### src/rtl/outerprodrc_seq_pkg.sv
// Shared states, default geometry and width constants for the outer-product sequencer.
package outerprodrc_seq_pkg;

   localparam int HIDDEN_DEF      = 4;
   localparam int ROWNUM_DEF      = 4;
   localparam int COLNUM_DEF      = 4;
   localparam int BITWIDTH_DEF    = 4;
   localparam int OUTBITWIDTH_DEF = 8;
   localparam int SETTLE_DEF      = 1;

   function automatic int win_len(input int bw);
      return 1 << bw;
   endfunction

   localparam int IN0_W   = HIDDEN_DEF * ROWNUM_DEF * BITWIDTH_DEF;
   localparam int IN1_W   = HIDDEN_DEF * COLNUM_DEF * BITWIDTH_DEF;
   localparam int RES_W   = ROWNUM_DEF * COLNUM_DEF * 2 * OUTBITWIDTH_DEF;
   localparam int WIN_LEN = win_len(BITWIDTH_DEF);

   typedef enum logic [2:0] {
      ST_IDLE   = 3'd0,
      ST_CLEAR  = 3'd1,
      ST_RUN    = 3'd2,
      ST_SETTLE = 3'd3,
      ST_HOLD   = 3'd4
   } state_t;

endpackage

### src/rtl/outerprodrc_seq_tilebuf.sv
// Working tile register feeding the array, plus a shadow tile when
// OUTERPRODRC_SEQ_PREFETCH_EN is defined.
module outerprodrc_seq_tilebuf #(
   parameter int D0_W = 64,
   parameter int D1_W = 64
)(
   input  logic            iClk,
   input  logic            iRstN,
   input  logic            iLoad,
   input  logic [D0_W-1:0] iData0,
   input  logic [D1_W-1:0] iData1,
`ifdef OUTERPRODRC_SEQ_PREFETCH_EN
   input  logic            iPush,
   input  logic            iPromote,
   input  logic            iFlush,
   output logic            oShadowFull,
`endif
   output logic [D0_W-1:0] oTile0,
   output logic [D1_W-1:0] oTile1
);

   logic [D0_W-1:0] tile0_q, tile0_d;
   logic [D1_W-1:0] tile1_q, tile1_d;

`ifdef OUTERPRODRC_SEQ_PREFETCH_EN
   logic [D0_W-1:0] shadow0_q, shadow0_d;
   logic [D1_W-1:0] shadow1_q, shadow1_d;
   logic            full_q, full_d;

   // Flush only empties the shadow; the working tile keeps its contents.
   always_comb begin
      tile0_d   = tile0_q;
      tile1_d   = tile1_q;
      shadow0_d = shadow0_q;
      shadow1_d = shadow1_q;
      full_d    = full_q;
      if (iFlush) begin
         full_d = 1'b0;
      end else if (iPromote) begin
         tile0_d = shadow0_q;
         tile1_d = shadow1_q;
         full_d  = 1'b0;
      end else begin
         if (iLoad) begin
            tile0_d = iData0;
            tile1_d = iData1;
         end
         if (iPush) begin
            shadow0_d = iData0;
            shadow1_d = iData1;
            full_d    = 1'b1;
         end
      end
   end

   always_ff @(posedge iClk or negedge iRstN) begin
      if (!iRstN) begin
         shadow0_q <= '0;
         shadow1_q <= '0;
         full_q    <= 1'b0;
      end else begin
         shadow0_q <= shadow0_d;
         shadow1_q <= shadow1_d;
         full_q    <= full_d;
      end
   end

   assign oShadowFull = full_q;
`else
   always_comb begin
      tile0_d = tile0_q;
      tile1_d = tile1_q;
      if (iLoad) begin
         tile0_d = iData0;
         tile1_d = iData1;
      end
   end
`endif

   always_ff @(posedge iClk or negedge iRstN) begin
      if (!iRstN) begin
         tile0_q <= '0;
         tile1_q <= '0;
      end else begin
         tile0_q <= tile0_d;
         tile1_q <= tile1_d;
      end
   end

   assign oTile0 = tile0_q;
   assign oTile1 = tile1_q;

endmodule

### src/rtl/outerprodrc_seq.sv
// Sequencer for the outer-product unary GEMM array: clear, one unary window, settle, capture.
// Build option: OUTERPRODRC_SEQ_PREFETCH_EN accepts the next tile while the current one runs.
module outerprodrc_seq
   import outerprodrc_seq_pkg::*;
#(
   parameter int HIDDEN      = HIDDEN_DEF,
   parameter int ROWNUM      = ROWNUM_DEF,
   parameter int COLNUM      = COLNUM_DEF,
   parameter int BITWIDTH    = BITWIDTH_DEF,
   parameter int OUTBITWIDTH = OUTBITWIDTH_DEF,
   parameter int SETTLE      = SETTLE_DEF
)(
   input  logic                                   iClk,
   input  logic                                   iRstN,
   input  logic                                   iFlush,
   input  logic                                   iInValid,
   output logic                                   oInReady,
   input  logic [HIDDEN*ROWNUM*BITWIDTH-1:0]      iInData0,
   input  logic [HIDDEN*COLNUM*BITWIDTH-1:0]      iInData1,
   output logic                                   oEn,
   output logic                                   oClr,
   output logic [HIDDEN*ROWNUM*BITWIDTH-1:0]      oData0,
   output logic [HIDDEN*COLNUM*BITWIDTH-1:0]      oData1,
   input  logic [ROWNUM*COLNUM*2*OUTBITWIDTH-1:0] iArrSum,
   output logic                                   oOutValid,
   input  logic                                   iOutReady,
   output logic [ROWNUM*COLNUM*2*OUTBITWIDTH-1:0] oOutData,
   output logic                                   oBusy
);

   localparam int D0_W = HIDDEN * ROWNUM * BITWIDTH;
   localparam int D1_W = HIDDEN * COLNUM * BITWIDTH;
   localparam int R_W  = ROWNUM * COLNUM * 2 * OUTBITWIDTH;
   localparam logic [BITWIDTH:0] WIN_LAST    = (BITWIDTH+1)'(win_len(BITWIDTH) - 1);
   localparam logic [2:0]        SETTLE_LAST = 3'(SETTLE - 1);

   state_t            state_q, state_d;
   logic [BITWIDTH:0] win_q, win_d;
   logic [2:0]        settle_q, settle_d;
   logic [R_W-1:0]    res_q, res_d;
   logic              armed_q;

   logic out_valid, handshake, in_ready, accept, load;
`ifdef OUTERPRODRC_SEQ_PREFETCH_EN
   logic push, promote, shadow_full;
`endif

   // armed_q keeps oInReady low while reset is held and for the first edge after release.
   assign out_valid = (state_q == ST_HOLD) && !iFlush;
   assign handshake = out_valid && iOutReady;
`ifdef OUTERPRODRC_SEQ_PREFETCH_EN
   assign in_ready  = armed_q && !shadow_full && !iFlush;
   assign accept    = iInValid && in_ready;
   assign load      = accept && ((state_q == ST_IDLE) || handshake);
   assign push      = accept && !load;
   assign promote   = handshake && shadow_full;
`else
   assign in_ready  = armed_q && (state_q == ST_IDLE) && !iFlush;
   assign accept    = iInValid && in_ready;
   assign load      = accept;
`endif

   outerprodrc_seq_tilebuf #(
      .D0_W (D0_W),
      .D1_W (D1_W)
   ) u_tilebuf (
      .iClk        (iClk),
      .iRstN       (iRstN),
      .iLoad       (load),
      .iData0      (iInData0),
      .iData1      (iInData1),
`ifdef OUTERPRODRC_SEQ_PREFETCH_EN
      .iPush       (push),
      .iPromote    (promote),
      .iFlush      (iFlush),
      .oShadowFull (shadow_full),
`endif
      .oTile0      (oData0),
      .oTile1      (oData1)
   );

   always_comb begin
      state_d  = state_q;
      win_d    = win_q;
      settle_d = settle_q;
      res_d    = res_q;
      case (state_q)
         ST_IDLE: begin
            if (accept) state_d = ST_CLEAR;
         end
         ST_CLEAR: begin
            state_d = ST_RUN;
            win_d   = '0;
         end
         ST_RUN: begin
            if (win_q == WIN_LAST) begin
               state_d  = ST_SETTLE;
               win_d    = '0;
               settle_d = '0;
            end else begin
               win_d = win_q + 1'b1;
            end
         end
         ST_SETTLE: begin
            if (settle_q == SETTLE_LAST) begin
               res_d   = iArrSum;
               state_d = ST_HOLD;
            end else begin
               settle_d = settle_q + 1'b1;
            end
         end
         ST_HOLD: begin
            if (handshake) begin
`ifdef OUTERPRODRC_SEQ_PREFETCH_EN
               state_d = (shadow_full || accept) ? ST_CLEAR : ST_IDLE;
`else
               state_d = ST_IDLE;
`endif
            end
         end
         default: state_d = ST_IDLE;
      endcase
      if (iFlush) begin
         state_d  = ST_IDLE;
         win_d    = '0;
         settle_d = '0;
      end
   end

   always_ff @(posedge iClk or negedge iRstN) begin
      if (!iRstN) begin
         state_q  <= ST_IDLE;
         win_q    <= '0;
         settle_q <= '0;
         res_q    <= '0;
         armed_q  <= 1'b0;
      end else begin
         state_q  <= state_d;
         win_q    <= win_d;
         settle_q <= settle_d;
         res_q    <= res_d;
         armed_q  <= 1'b1;
      end
   end

   assign oInReady  = in_ready;
   assign oEn       = (state_q == ST_RUN) && !iFlush;
   assign oClr      = (state_q == ST_CLEAR) && !iFlush;
   assign oOutValid = out_valid;
   assign oOutData  = res_q;
   assign oBusy     = (state_q != ST_IDLE);

endmodule

### config.mk
export PLATFORM = asap7
export DESIGN_NAME = outerprodrc_seq
export DESIGN_NICKNAME = d
export VERILOG_FILES = /design/src/rtl/outerprodrc_seq_pkg.sv /design/src/rtl/outerprodrc_seq_tilebuf.sv /design/src/rtl/outerprodrc_seq.sv
export SDC_FILE = /design/constraint.sdc
export NUM_CORES = 1
export LEC_CHECK = 0
export ABC_AREA = 1
export BUFFER_PORTS_ARGS = -buffer_cell BUFx2_ASAP7_75t_R
export CAP_MARGIN = 15
export CELL_PAD_IN_SITES_DETAIL_PLACEMENT = 1
export CELL_PAD_IN_SITES_GLOBAL_PLACEMENT = 1
export CORE_MARGIN = 1
export CORE_UTILIZATION = 35
export CORNER = BC
export CTS_CLUSTER_SIZE = 24
export DETAILED_ROUTE_END_ITERATION = 7
export PLACE_DENSITY_LB_ADDON = 0.12
export SYNTH_ARGS = -nofsm -noshare
export SYNTH_HDL_FRONTEND = slang
export SYNTH_HIERARCHICAL = 1
export SYNTH_MINIMUM_KEEP_SIZE = 0
export SYNTH_SLANG_ARGS = --single-unit
### constraint.sdc
# times in ps, capacitances in fF
create_clock -name iClk -period 170 [get_ports iClk]
set_input_delay 25.5 -clock iClk [delete_from_list [all_inputs] [get_ports iClk]]
set_output_delay 25.5 -clock iClk [all_outputs]
set_load 3 [all_outputs]
== Word level (Yosys, flattened, before mapping) ==
Cells that the tools add are included.
W data, S select, Z words.

* $add $sub $neg: 2
* Equal/unequal tests: 10
* Mux-type cells: 13
* Reductions and logical operators: 16

{| class="wikitable"
|+ Operators with widths
! operator !! count
|-
| $mux W3 || 8
|-
| $ne A3 B3 Y1 const B || 5
|-
| $pmux W3 S5 || 1
|-
| $mux W5 || 2
|-
| $pmux W5 S2 || 1
|-
| $reduce_bool A3 Y1 || 3
|-
| $logic_and A1 B1 Y1 || 7
|-
| $eq A3 B2 Y1 const B || 2
|-
| $logic_not A3 Y1 || 2
|-
| $pmux W3 S2 || 1
|-
| $add A5 B1 Y5 const B || 1
|-
| $eq A5 B4 Y1 const B || 1
|-
| $reduce_and A4 Y1 || 1
|-
| $add A3 B1 Y3 const B || 1
|-
| $eq A3 B1 Y1 const B || 1
|-
| $eq A3 B3 Y1 const B || 1
|-
| $reduce_and A3 Y1 || 1
|-
| $reduce_and A2 Y1 || 1
|-
| $logic_not A1 Y1 || 1
|}

* Register bits: 396
* Input port bits: 389
* Output and inout port bits: 389

== Longest topological paths before layout ==
Gate-level depths: netlist of run 1.

* Word-level depth: 7
* Depth in mapped cells: 9

== Hierarchy ==
The synthesis of run 1 kept the hierarchy.

{| class="wikitable"
|+ Modules (own cells, without submodules)
! module !! times used !! cells each !! area each (µm²)
|-
| outerprodrc_seq || 1 || 1,195 || 171.927
|-
| outerprodrc_seq_tilebuf || 1 || 542 || 85.045
|}

== Worst setup path after synthesis of run 1 ==
Ideal clock, no wire load.

* Path type: register to register
* Start point: register state_q[2]
* End point: register u_tilebuf.tile1_q[22], in the netlist u_tilebuf/oTile1[22]
* Arrival time: 176.4 ps
* Required time: 154.7 ps
* Path slack: -21.6 ps
* Stages on the path, launching flop included: 8
* Clock period less this slack: 191.6 ps
* Cell sequence: DFFASRHQNx1 NAND2x1 NOR2x1 AND3x1 BUFx6f BUFx6f BUFx3 OAI21x1

* Longest elaborated chain between the ends: 4

{| class="wikitable"
|+ Ends and longest elaborated chain
! item !! line !! RTL
|-
| start: declaration || outerprodrc_seq.sv:37 || <nowiki>state_t state_q, state_d;</nowiki>
|-
| start signal: assignment || outerprodrc_seq.sv:138 || <nowiki>state_q <= state_d;</nowiki>
|-
| $logic_not A3 Y1 || outerprodrc_seq.sv:58 || <nowiki>assign in_ready = armed_q && (state_q == ST_IDLE) && !iFlush;</nowiki>
|-
| $logic_and A1 B1 Y1 (2 in a row) || outerprodrc_seq.sv:58 ||
|-
| $logic_and A1 B1 Y1 || outerprodrc_seq.sv:59 || <nowiki>assign accept = iInValid && in_ready;</nowiki>
|-
| named net accept || outerprodrc_seq.sv:43 || <nowiki>logic out_valid, handshake, in_ready, accept, load;</nowiki>
|-
| end signal: assignment || outerprodrc_seq_tilebuf.sv:86 || <nowiki>tile1_q <= tile1_d;</nowiki>
|-
| end: declaration || outerprodrc_seq_tilebuf.sv:23 || <nowiki>logic [D1_W-1:0] tile1_q, tile1_d;</nowiki>
|}

The timed path passes the listed nets, and every way through them passes these cells.
A chain may end at the register's enable or synchronous reset.

== Worst setup path after layout of run 1 ==
* Start point: register state_q[1]
* End point: register res_q[83], in the netlist oOutData[83]

* Longest elaborated chain between the ends: 2

{| class="wikitable"
|+ Ends and longest elaborated chain
! item !! line !! RTL
|-
| $eq A3 B2 Y1 || outerprodrc_seq.sv:87 || <nowiki>case (state_q)</nowiki>
|-
| $reduce_and A2 Y1 (no line) || -- ||
|-
| end signal: assignment || outerprodrc_seq.sv:141 || <nowiki>res_q <= res_d;</nowiki>
|-
| end: declaration || outerprodrc_seq.sv:40 || <nowiki>logic [R_W-1:0] res_q, res_d;</nowiki>
|}

No other way between the ends.

==> impl_metrics.yaml, run 1 <==
outcome:
  status: "finished, violations left"
  violations: "setup timing"
placed_design:
  pre_cts_ws_ps: -23.0
  dp_hpwl_um: 6700
  dpl_cell_area_um2: 341
  gp_congestion: 0.583
  portBuffers: 777
timing:
  fmax_ghz: 4.26
  finalSetupViolCount: 592
  clock-skew-final_ps: 8.56
  fin_hold_ws_ps: 0.392
  rsz0062_at_grt: "true"
  period_minus_slack_ps: 234
  slew_violations: 0
  worst_slack_ps: -64.5
  tightestPinTransition_ps: 102
  relSlewSlack_pct: 68.0
  hold_viol_final: 0
  finalCritPeriodShare_pct: 138
critical_path:
  cp_cell_sequence: "INVx2 -> BUFx3 -> NAND2x2 -> NOR2x2 -> NAND2x2 -> BUFx6f -> BUFx6f -> BUFx12f -> AO21x1"
  path_buf_inv: 5
  critPathTopFamily: "buffers and inverters"
  crit_path_top_delay_cell: "DFFASRHQNx1"
  worstPathArrival_ps: 288
  end_kind: "flop"
  crit_fanout: 8
  worstSetupPathType: "flop to flop"
  cp.required_ps: 224
  crit_path_max_incr_delay_ps: 55
  cp-start-kind: "flop"
detailed_routing:
  antenna_left: 0
  m4_length_um: 2070
  dr_wl_m3_um: 7800
  num_vias: 32200
  drt-initial-drc-count: 578
  post_drt_wl_per_cell_um: 3.17
  drt_pass1_iterations: 4
  drc: 0
  wl_um: 14900
  wl_m2_um: 4250
  viasPerCell: 6.87
power:
  p_sw_mw: 8.58
  power_frac_comb_pct: 56.4
  p_int_mw: 13.2
  switching_share_pct: 39.4
  cellPowerDensity_nw_per_um2: 44000
  ir_drop_uv: 21500
  pwr-share-clk_pct: 13.1
  p_leak_nw: 297
  seq_power_share_pct: 30.6
finish:
  final_area_um2: 494
  layout-drive-gt1-share_pct: 58.0
  final_core_util_pct: 67.6
  nets: 4814
  fillers: 6013
  synthToLayoutAreaGrowth_pct: 92.3
  antenna_cells: 0
synthesis:
  netlist_area_um2: 257
  seq_area_frac_synth_pct: 58.4
  yosys_warnings: 33
  syn_area_per_cell_um2: 0.148
  ys_ff_latch: 396
  synthCells: 1737
  synth_cell_type_count: 26
clock_network:
  clock_sinks: 396
  cts_htree_levels: 1
  clk_latency_ps: 74
  root_buffer: "BUFx8"
  clk_pin_slew_ps: 17
  clock_path_buffers: 3
  cts_tree: "done"
  cts_buffers: 23
global_routing:
  grt_pass1_vias: 26500
  grt_max_degree: 45
  gr-total-overflow: 0
  grt_use_total_pct: 16.1
  grt_first_pass_wirelength_um: 16900
job:
  timing.max_cap.violations: 0
floorplan:
  initial_core_util_pct: 35.2
  io-pin-count: 778
  die-area_um2: 847
  core.rowCount: 100
  die_width_um: 29.1
  dieHeight_um: 29.1
  core_area_um2: 730
hold_path:
  min_path_type: "input pin to flop"
[metrics by stage]
stage                     std cells  power [mW]  setup TNS [ps]
after detailed placement       3174        14.7           -4881
after global routing           4691        22.1          -22779
final                          4691        21.7          -19616
after global placement         3174        14.6           -4037
after CTS                      4203        20.5          -15603
after floorplan                2132        11.7           -5151
[tightest hold or removal path, delay by kind of cell]
family	cells	cell delay [ps]
AOI/OAI and AO/OA	1	13
and+or+nand+nor	1	11
buffers and inverters	3	37
[repair_timing]
| action | CTS | global route |
|---|---|---|
| resized for setup | 772 | 22 |
| endpoints found under the hold margin | 749 | 377 |
| gates cloned | 70 | 0 |
| hold buffers | 702 | 480 |
| pin swaps | 278 | 17 |
| endpoints found under the setup margin | 745 | 779 |
| setup buffers | 220 | 11 |
[registers in the layout, indices dropped and copies added, names as in the netlist]
signal / cells
u_tilebuf/oTile0: 64
u_tilebuf/oTile1: 64
armed_q: 1
oOutData: 256
state_q: 3
settle_q: 3
win_q: 5
[layout by cell type (no fill, tap or decap)]
cell and count:
AND2x2 5, AND2x4 1, AND3x1 256, AND3x4 2
AO21x1 258, AO32x1 1, AOI21x1 5, AOI22x1 1
BUFx12 6, BUFx12f 95, BUFx16f 20, BUFx2 1628
BUFx3 563, BUFx4f 5, BUFx6f 90, BUFx8 6
CKINVDCx5p33 1, DFFASRHQNx1 396, INVx1 394, INVx2 3
INVx3 8, INVx4 1, INVx5 1, NAND2x1 11
NAND2x2 129, NAND3x1 5, NAND3x2 1, NOR2x1 4
NOR2x2 6, OA21x2 2, OAI21x1 135, OAI22x1 2
OR5x1 1, TIEHIx1 397, XOR2x2 1
[routing by layer]
metal  up-vias  global-route usage [%]
M7           -                       0
M4         625                    6.91
M6           2                       0
M1       10400                       -
M5           6                    4.73
M3        3514                    34.3
M2       17700                    32.6
[area by class of cell]
cell class	instances	area, um2	area share, %
well taps	251	7.32	1.48
repair buffers	2382	207	41.8
clock buffers	31	8.69	1.76
flip-flops and latches	396	150	30.4
tie cells	397	17.4	3.51
inverters	399	17.6	3.56
multi-input cells	826	85.4	17.3
clock inverters	9	0.933	0.189
[power by group through the flow]
| stage | Combinational, mW | Sequential, mW | Clock [mW] |
|---|---|---|---|
| 4_1_cts | 11.3 | 6.40 | 2.81 |
| 2_1_floorplan | 5.17 | 6.51 | 0 |
| 3_5_place_dp | 8.07 | 6.63 | 0 |
| 3_3_place_gp | 8.03 | 6.60 | 0 |
| 5_1_grt | 12.5 | 6.68 | 2.91 |
| 6_report | 12.3 | 6.65 | 2.84 |
[path summary, 6_finish.rpt]
path / start / to / slack (ps) / depth (start not counted)
worst max-delay path: state_q[1]$_DFFE_PN0P_ / oOutData[83]$_DFFE_PN0P_ / -64 / 9
worst min-delay path: iArrSum[108] / oOutData[108]$_DFFE_PN0P_ / 0.4 / 5
worst max register to register: state_q[1]$_DFFE_PN0P_ / oOutData[83]$_DFFE_PN0P_ / -64 / 9
worst min register to register: win_q[4]$_DFFE_PN0P_ / win_q[4]$_DFFE_PN0P_ / 38 / 1
max in group asynchronous: iRstN / u_tilebuf/oTile1[17]$_DFFE_PN0P_ / 86 / 5
min in group asynchronous: iRstN / oOutData[110]$_DFFE_PN0P_ / 8 / 4
[Yosys cell counts]
library cell | instances | area share [%]
AND2x2 | 6 | 0.20
AND3x1 | 258 | 8.8
AO21x1 | 258 | 8.8
AO32x1 | 1 | 0.045
AOI21x1 | 5 | 0.23
AOI22x1 | 1 | 0.057
BUFx12f | 11 | 1.1
BUFx2 | 30 | 0.85
BUFx3 | 65 | 2.2
BUFx4f | 1 | 0.045
BUFx6f | 7 | 0.40
DFFASRHQNx1 | 396 | 58
INVx1 | 395 | 6.7
INVx2 | 3 | 0.068
INVx3 | 1 | 0.028
NAND2x1 | 138 | 4.7
NAND2x2 | 2 | 0.11
NAND3x1 | 6 | 0.37
NOR2x1 | 8 | 0.27
NOR2x2 | 2 | 0.11
OA21x2 | 2 | 0.079
OAI21x1 | 135 | 6.1
OAI22x1 | 2 | 0.11
OR5x1 | 1 | 0.045
TIEHIx1 | 2 | 0.034
XOR2x2 | 1 | 0.062
[logic make-up after synthesis]
group	count (synthesis)	synth area share, %
buf+inv	513	11.4
simple gates	421	14.6
compound gates	404	15.4
flops	396	58.4
other cells	2	0.0340
xor+xnor	1	0.0624
No activity file was read; power rests on OpenSTA's default activity.
==> inputs of run 2 (changes only) <==
--- a/config.mk
+++ b/config.mk
@@ -18,6 +18,4 @@
 export PLACE_DENSITY_LB_ADDON = 0.12
 export SYNTH_ARGS = -nofsm -noshare
 export SYNTH_HDL_FRONTEND = slang
-export SYNTH_HIERARCHICAL = 1
-export SYNTH_MINIMUM_KEEP_SIZE = 0
 export SYNTH_SLANG_ARGS = --single-unit
==> impl_metrics.yaml, run 2 <==
timing:
  slew_violations: 0
  hold_viol_final: 1
  clock-skew-final_ps: 11.0
  worst_slack_ps: -70.7
  finalSetupViolCount: 677
  finalCritPeriodShare_pct: 142
  relSlewSlack_pct: 68.8
  tightestPinTransition_ps: 99.9
  period_minus_slack_ps: 241
  fmax_ghz: 4.15
  rsz0062_at_grt: "true"
  fin_hold_ws_ps: -1.31
critical_path:
  crit_path_top_delay_cell: "DFFASRHQNx1"
  crit_path_max_incr_delay_ps: 54
  r2r-end: "oOutData[157]$_DFFE_PN0P_"
  cp_cell_sequence: "BUFx6f -> NAND2x2 -> BUFx3 -> NOR2x2 -> BUFx6f -> BUFx6f -> BUFx12f -> BUFx12f -> BUFx12f -> AND3x1 -> AO21x1"
  critPathTopFamily: "buffers and inverters"
  rr_startpoint: "state_q[2]$_DFFE_PN0P_"
  path_buf_inv: 7
  ff2ff_setup_slack_ps: -71
  reg2reg_depth: 11
  worstPathArrival_ps: 298
  cp.required_ps: 228
  cp-start-kind: "flop"
  end_kind: "flop"
  crit_fanout: 8
  worstSetupPathType: "flop to flop"
synthesis:
  yosysTopAreaCellShare_pct: 59.6
  syn_area_per_cell_um2: 0.145
  ys.flop_type: "DFFASRHQNx1"
  seq_area_frac_synth_pct: 59.6
  yosys_warnings: 1
  synth_commonest_cells: "396 x DFFASRHQNx1, 396 x INVx1, 386 x AO21x1, 258 x AND3x1, 138 x NOR2x1"
  synthCells: 1734
  synthArstFlopShare_pct: 100
  yosys.area.top_type: "DFFASRHQNx1"
  ys_ff_latch: 396
  yosys-top-cells-area: "DFFASRHQNx1 60%, AO21x1 13%, AND3x1 9.0%, INVx1 6.9%, NOR2x1 4.8%"
  synth_cell_type_count: 28
  netlist_area_um2: 252
power:
  p_leak_nw: 305
  seq_power_share_pct: 28.8
  power_frac_comb_pct: 59.0
  ir_drop_uv: 21000
  p_int_mw: 14.0
  pwr-share-clk_pct: 12.2
  switching_share_pct: 39.7
  cellPowerDensity_nw_per_um2: 46100
  p_sw_mw: 9.19
detailed_routing:
  wl_um: 15500
  m4_length_um: 2930
  post_drt_wl_per_cell_um: 3.25
  drc: 0
  drt_pass1_iterations: 4
  num_vias: 33100
  viasPerCell: 6.94
  antenna_left: 0
  drt-initial-drc-count: 672
  dr_wl_m3_um: 7430
  wl_m2_um: 4420
outcome:
  violations: "hold timing, setup timing"
  status: "finished, violations left"
placed_design:
  place_inst: 3173
  dpl_cell_area_um2: 338
  gp_congestion: 0.582
  portBuffers: 777
  dp_hpwl_um: 6750
floorplan:
  core.rowCount: 99
  io-pin-count: 778
  initial_core_util_pct: 35.2
  die_width_um: 28.8
  core_area_um2: 716
  die-area_um2: 831
  dieHeight_um: 28.8
hold_path:
  min_path_type: "input pin to flop"
  hold_end: "oOutData[225]$_DFFE_PN0P_"
  min_delay_path_depth: 5
  min-delay-start: "iArrSum[225]"
clock_network:
  clk_latency_ps: 76
  clock_path_buffers: 3
  cts_buffers: 23
  clock_sinks: 396
  clk_pin_slew_ps: 26
  cts_tree: "done"
  root_buffer: "BUFx8"
  cts_htree_levels: 1
finish:
  fillers: 6006
  largest_register_ffs: 256
  seqCellArea_um2: 150
  layoutNonFillerInstCount: 4768
  antenna_cells: 0
  layout_common_cells: "1608 x BUFx2, 630 x BUFx3, 397 x TIEHIx1"
  final_common_cell: "BUFx2"
  layout-drive-gt1-share_pct: 58.8
  nets: 4893
  multi_input_area_um2: 81.2
  final_area_um2: 502
  synthToLayoutAreaGrowth_pct: 99.2
global_routing:
  grt_max_degree: 63
  grt_pass1_vias: 25200
  grt_first_pass_wirelength_um: 15300
  grt_use_total_pct: 14.8
  gr-total-overflow: 0
job:
  timing.max_cap.violations: 0
[run 2: worst register-to-register path, stage delays in order, from the launching register on]
cell and delay, ps:
DFFASRHQNx1 54, BUFx6f 18, NAND2x2 7, BUFx3 15, NOR2x2 12, BUFx6f 17
BUFx6f 15, BUFx12f 15, BUFx12f 24, BUFx12f 14, AND3x1 20, AO21x1 13
[run 2: kinds of logic (layout without fill, tap and decap cells)]
| logic type | Yosys count | count (layout) | synth area share [%] |
|---|---|---|---|
| and+or+nand+nor | 421 | 421 | 14.9 |
| buffers and inverters | 511 | 2901 | 11.2 |
| AOI/OAI and AO/OA | 404 | 404 | 14.3 |
| xor gates and xnor gates | 1 | 1 | 0.0637 |
| other | 1 | 397 | 0.0174 |
| DFF | 396 | 396 | 59.6 |
[run 2: per-stage QoR]
stage	worst slack [ps]	util [%]	power, mW	hold slack (ps)	setup TNS, ps
final	-70.7	70.1	23.2	-1.31	-22389
after global routing	-73.1	70.1	23.5	-1.65	-23791
after CTS	-64.3	59.6	19.3	-28.5	-17664
after detailed placement	-22.4	47.2	15.1	26.6	-5534
after global placement	-20.3	47.2	15.1	27.3	-4783
after floorplan	-19.3	-	12.0	8.60	-6352
[run 2: worst max path at each step]
| stage | start | end | depth (start not counted) |
|---|---|---|---|
| floorplan | state_q[2]$_DFFE_PN0P_ | u_tilebuf.oTile0[0]$_DFFE_PN0P_ | 7 |
| global route | state_q[0]$_DFFE_PN0P_ | oInReady | 7 |
| detailed placement | state_q[1]$_DFFE_PN0P_ | u_tilebuf.oTile1[15]$_DFFE_PN0P_ | 7 |
| finish | state_q[2]$_DFFE_PN0P_ | oOutData[157]$_DFFE_PN0P_ | 11 |
| global placement | state_q[1]$_DFFE_PN0P_ | u_tilebuf.oTile0[27]$_DFFE_PN0P_ | 7 |
| CTS | state_q[0]$_DFFE_PN0P_ | oInReady | 7 |
[run 2: per-layer routing]
| metal | vias up | global-route usage, % | share of wire [%] |
|---|---|---|---|
| M1 | 10500 | - | - |
| M2 | 17800 | 30.5 | 29 |
| M3 | 4149 | 30.3 | 48 |
| M4 | 625 | 7.88 | 19 |
| M5 | 12 | 3.94 | 4.6 |
| M6 | 0 | 0 | 0.013 |
| M7 | - | 0 | 0 |
[run 2: power groups by stage]
stage,Combinational (mW),Clock (mW),Sequential [mW]
after detailed placement,8.62,0,6.52
after CTS,9.97,2.75,6.57
after global placement,8.55,0,6.50
final,13.7,2.82,6.67
after floorplan,5.57,0,6.42
after global routing,13.9,2.88,6.69
[run 2: final cells by class]
type | instances | area share [%]
Clock inverter | 9 | 0.198
Tie cell | 397 | 3.46
Clock buffer | 32 | 1.69
Timing Repair Buffer | 2462 | 43.6
Inverter | 398 | 3.54
Multi-Input combinational cell | 826 | 16.2
Tap cell | 248 | 1.44
Sequential cell | 396 | 29.9
[run 2: timing repair]
item	4_1_cts	5_1_grt
gates resized for setup	364	588
hold endpoints to repair	536	390
hold buffers	666	552
setup buffers	48	229
cloned	66	18
endpoints found under the setup margin	752	783
pin swaps	119	117
==> inputs of run 3 (changes only) <==
--- a/config.mk
+++ b/config.mk
@@ -15,7 +15,7 @@
 export CORNER = BC
 export CTS_CLUSTER_SIZE = 24
 export DETAILED_ROUTE_END_ITERATION = 7
-export PLACE_DENSITY_LB_ADDON = 0.12
+export PLACE_DENSITY_LB_ADDON = 0.1
 export SYNTH_ARGS = -nofsm -noshare
 export SYNTH_HDL_FRONTEND = slang
 export SYNTH_SLANG_ARGS = --single-unit
==> impl_metrics.yaml, run 3 (same netlist as run 2, synthesis figures left out) <==
hold_path:
  min-delay-start: "iInData1[7]"
  min_delay_path_depth: 5
  min_path_type: "input pin to flop"
clock_network:
  clk_pin_slew_ps: 19
  cts_tree: "done"
  cts_htree_levels: 1
  cts_buffers: 23
  clock_path_buffers: 3
  clk_latency_ps: 74
  root_buffer: "BUFx8"
  clock_sinks: 396
finish:
  layout-drive-gt1-share_pct: 58.5
  final_core_util_pct: 68.8
  layout_common_cells: "1608 x BUFx2, 628 x BUFx3, 397 x TIEHIx1"
  largest_register_ffs: 256
  fillers: 6049
  synthToLayoutAreaGrowth_pct: 95.5
  antenna_cells: 0
  nets: 4859
  final_common_cell: "BUFx2"
detailed_routing:
  dr_wl_m3_um: 7570
  wl_um: 15700
  num_vias: 33000
  antenna_left: 0
  drc: 0
  m4_length_um: 2890
  viasPerCell: 6.97
  drt-initial-drc-count: 734
  wl_m2_um: 4430
  top_layer_used: "M6"
  drt_pass1_iterations: 7
  post_drt_wl_per_cell_um: 3.31
critical_path:
  cp-start-kind: "flop"
  cp.required_ps: 223
  worstPathArrival_ps: 284
  reg2reg_depth: 9
  ff2ff_setup_slack_ps: -60
  startpoint: "state_q[2]$_DFFE_PN0P_"
  worstSetupPathType: "flop to flop"
  crit_fanout: 8
  endpoint: "u_tilebuf.oTile1[11]$_DFFE_PN0P_"
  r2r-end: "u_tilebuf.oTile1[11]$_DFFE_PN0P_"
  cp_cell_sequence: "NAND2x1 -> BUFx3 -> NOR2x2 -> AND3x4 -> BUFx3 -> BUFx12f -> BUFx12f -> NOR2x2 -> AO21x1"
  rr_startpoint: "state_q[2]$_DFFE_PN0P_"
  end_kind: "flop"
  crit_path_max_incr_delay_ps: 53
  crit_path_top_delay_cell: "DFFASRHQNx1"
outcome:
  status: "finished, violations left"
  violations: "setup timing"
floorplan:
  core_area_um2: 716
  core.rowCount: 99
  io-pin-count: 778
  initial_core_util_pct: 35.2
  dieHeight_um: 28.8
  die-area_um2: 831
  die_width_um: 28.8
global_routing:
  grt_first_pass_wirelength_um: 15400
  gr-total-overflow: 0
  grt_use_total_pct: 14.8
  grt_pass1_vias: 24900
  grt_max_degree: 65
placed_design:
  portBuffers: 777
  dp_hpwl_um: 6800
  pre_cts_ws_ps: -25.5
  gp_congestion: 0.589
timing:
  period_minus_slack_ps: 230
  worst_slack_ps: -60.1
  finalCritPeriodShare_pct: 135
  slew_violations: 0
  relSlewSlack_pct: 56.5
  fmax_ghz: 4.35
  rsz0062_at_grt: "true"
  finalSetupViolCount: 638
  tightestPinTransition_ps: 139
  setup_tns_ps: -18260
  clock-skew-final_ps: 8.69
  hold_viol_final: 0
power:
  p_leak_nw: 289
  power_mw: 22.9
  ir_drop_uv: 19600
  cellPowerDensity_nw_per_um2: 46500
job:
  timing.max_cap.violations: 0
==> run 3: cell count changes in the layout (fill, tap and decap cells not counted), sizes merged <==
| cell | delta |
|---|---|
| BUF | -34 |
| INV | -1 |
==> run 3: worst max-delay path, delay by kind of cell (launching register included) <==
family	cells	cell delay, ps
buf+inv	4	72
simple gates	4	60
flops	1	53
compound gates	1	15
==> run 3: power by group <==
part | leakage [nW] | internal [mW] | switching [mW]
combinational | 236 | 6.64 | 6.79
sequential | 44.6 | 5.65 | 1.03
clock | 8.94 | 1.43 | 1.38
==> run 3: worst min path at each step <==
| stage | slack (ps) | to |
|---|---|---|
| 6_report | 1 | u_tilebuf.oTile1[7]$_DFFE_PN0P_ |
| 5_1_grt | -1 | u_tilebuf.oTile1[5]$_DFFE_PN0P_ |
| 4_1_cts | -28 | oOutData[151]$_DFFE_PN0P_ |
| 3_5_place_dp | 26 | u_tilebuf.oTile0[0]$_DFFE_PN0P_ |
| 3_3_place_gp | 27 | u_tilebuf.oTile0[0]$_DFFE_PN0P_ |
| 2_1_floorplan | 9 | armed_q$_DFF_PN0_ |
==> run 3: what timing repair did <==
action,4_1_cts,5_1_grt
hold buffers,662,557
gates cloned,63,10
hold endpoints to repair,522,390
pin swaps,232,53
resized for setup,365,478
setup buffers,46,218
setup endpoints to repair,759,784
==> run 3: metal layers <==
layer  global-route usage (%)  vias up
M7                          0        -
M6                          0        0
M2                       31.0    17600
M3                       30.1     4205
M5                       3.94       20
M1                          -    10500
M4                       8.16      656
==> run 3: final cells by class <==
cell class	instances	area [um2]	share of cell area, %
multi-input cells	826	81.5	16.6
clock inverters	8	0.919	0.187
flip-flops and latches	396	150	30.5
repair buffers	2428	209	42.5
inverters	398	17.6	3.58
tie cells	397	17.4	3.53
clock buffers	32	8.49	1.72
well taps	248	7.23	1.47
==> run 3: per-stage QoR <==
step / hold slack (ps) / instances / cell area [um2]
final: 0.986 / 4733 / 492
after global routing: -1.04 / 4733 / 492
after CTS: -28.0 / 3968 / 424
after detailed placement: 26.3 / 3159 / 337
after global placement: 26.7 / 3159 / 337
after floorplan: 8.60 / 2130 / 270
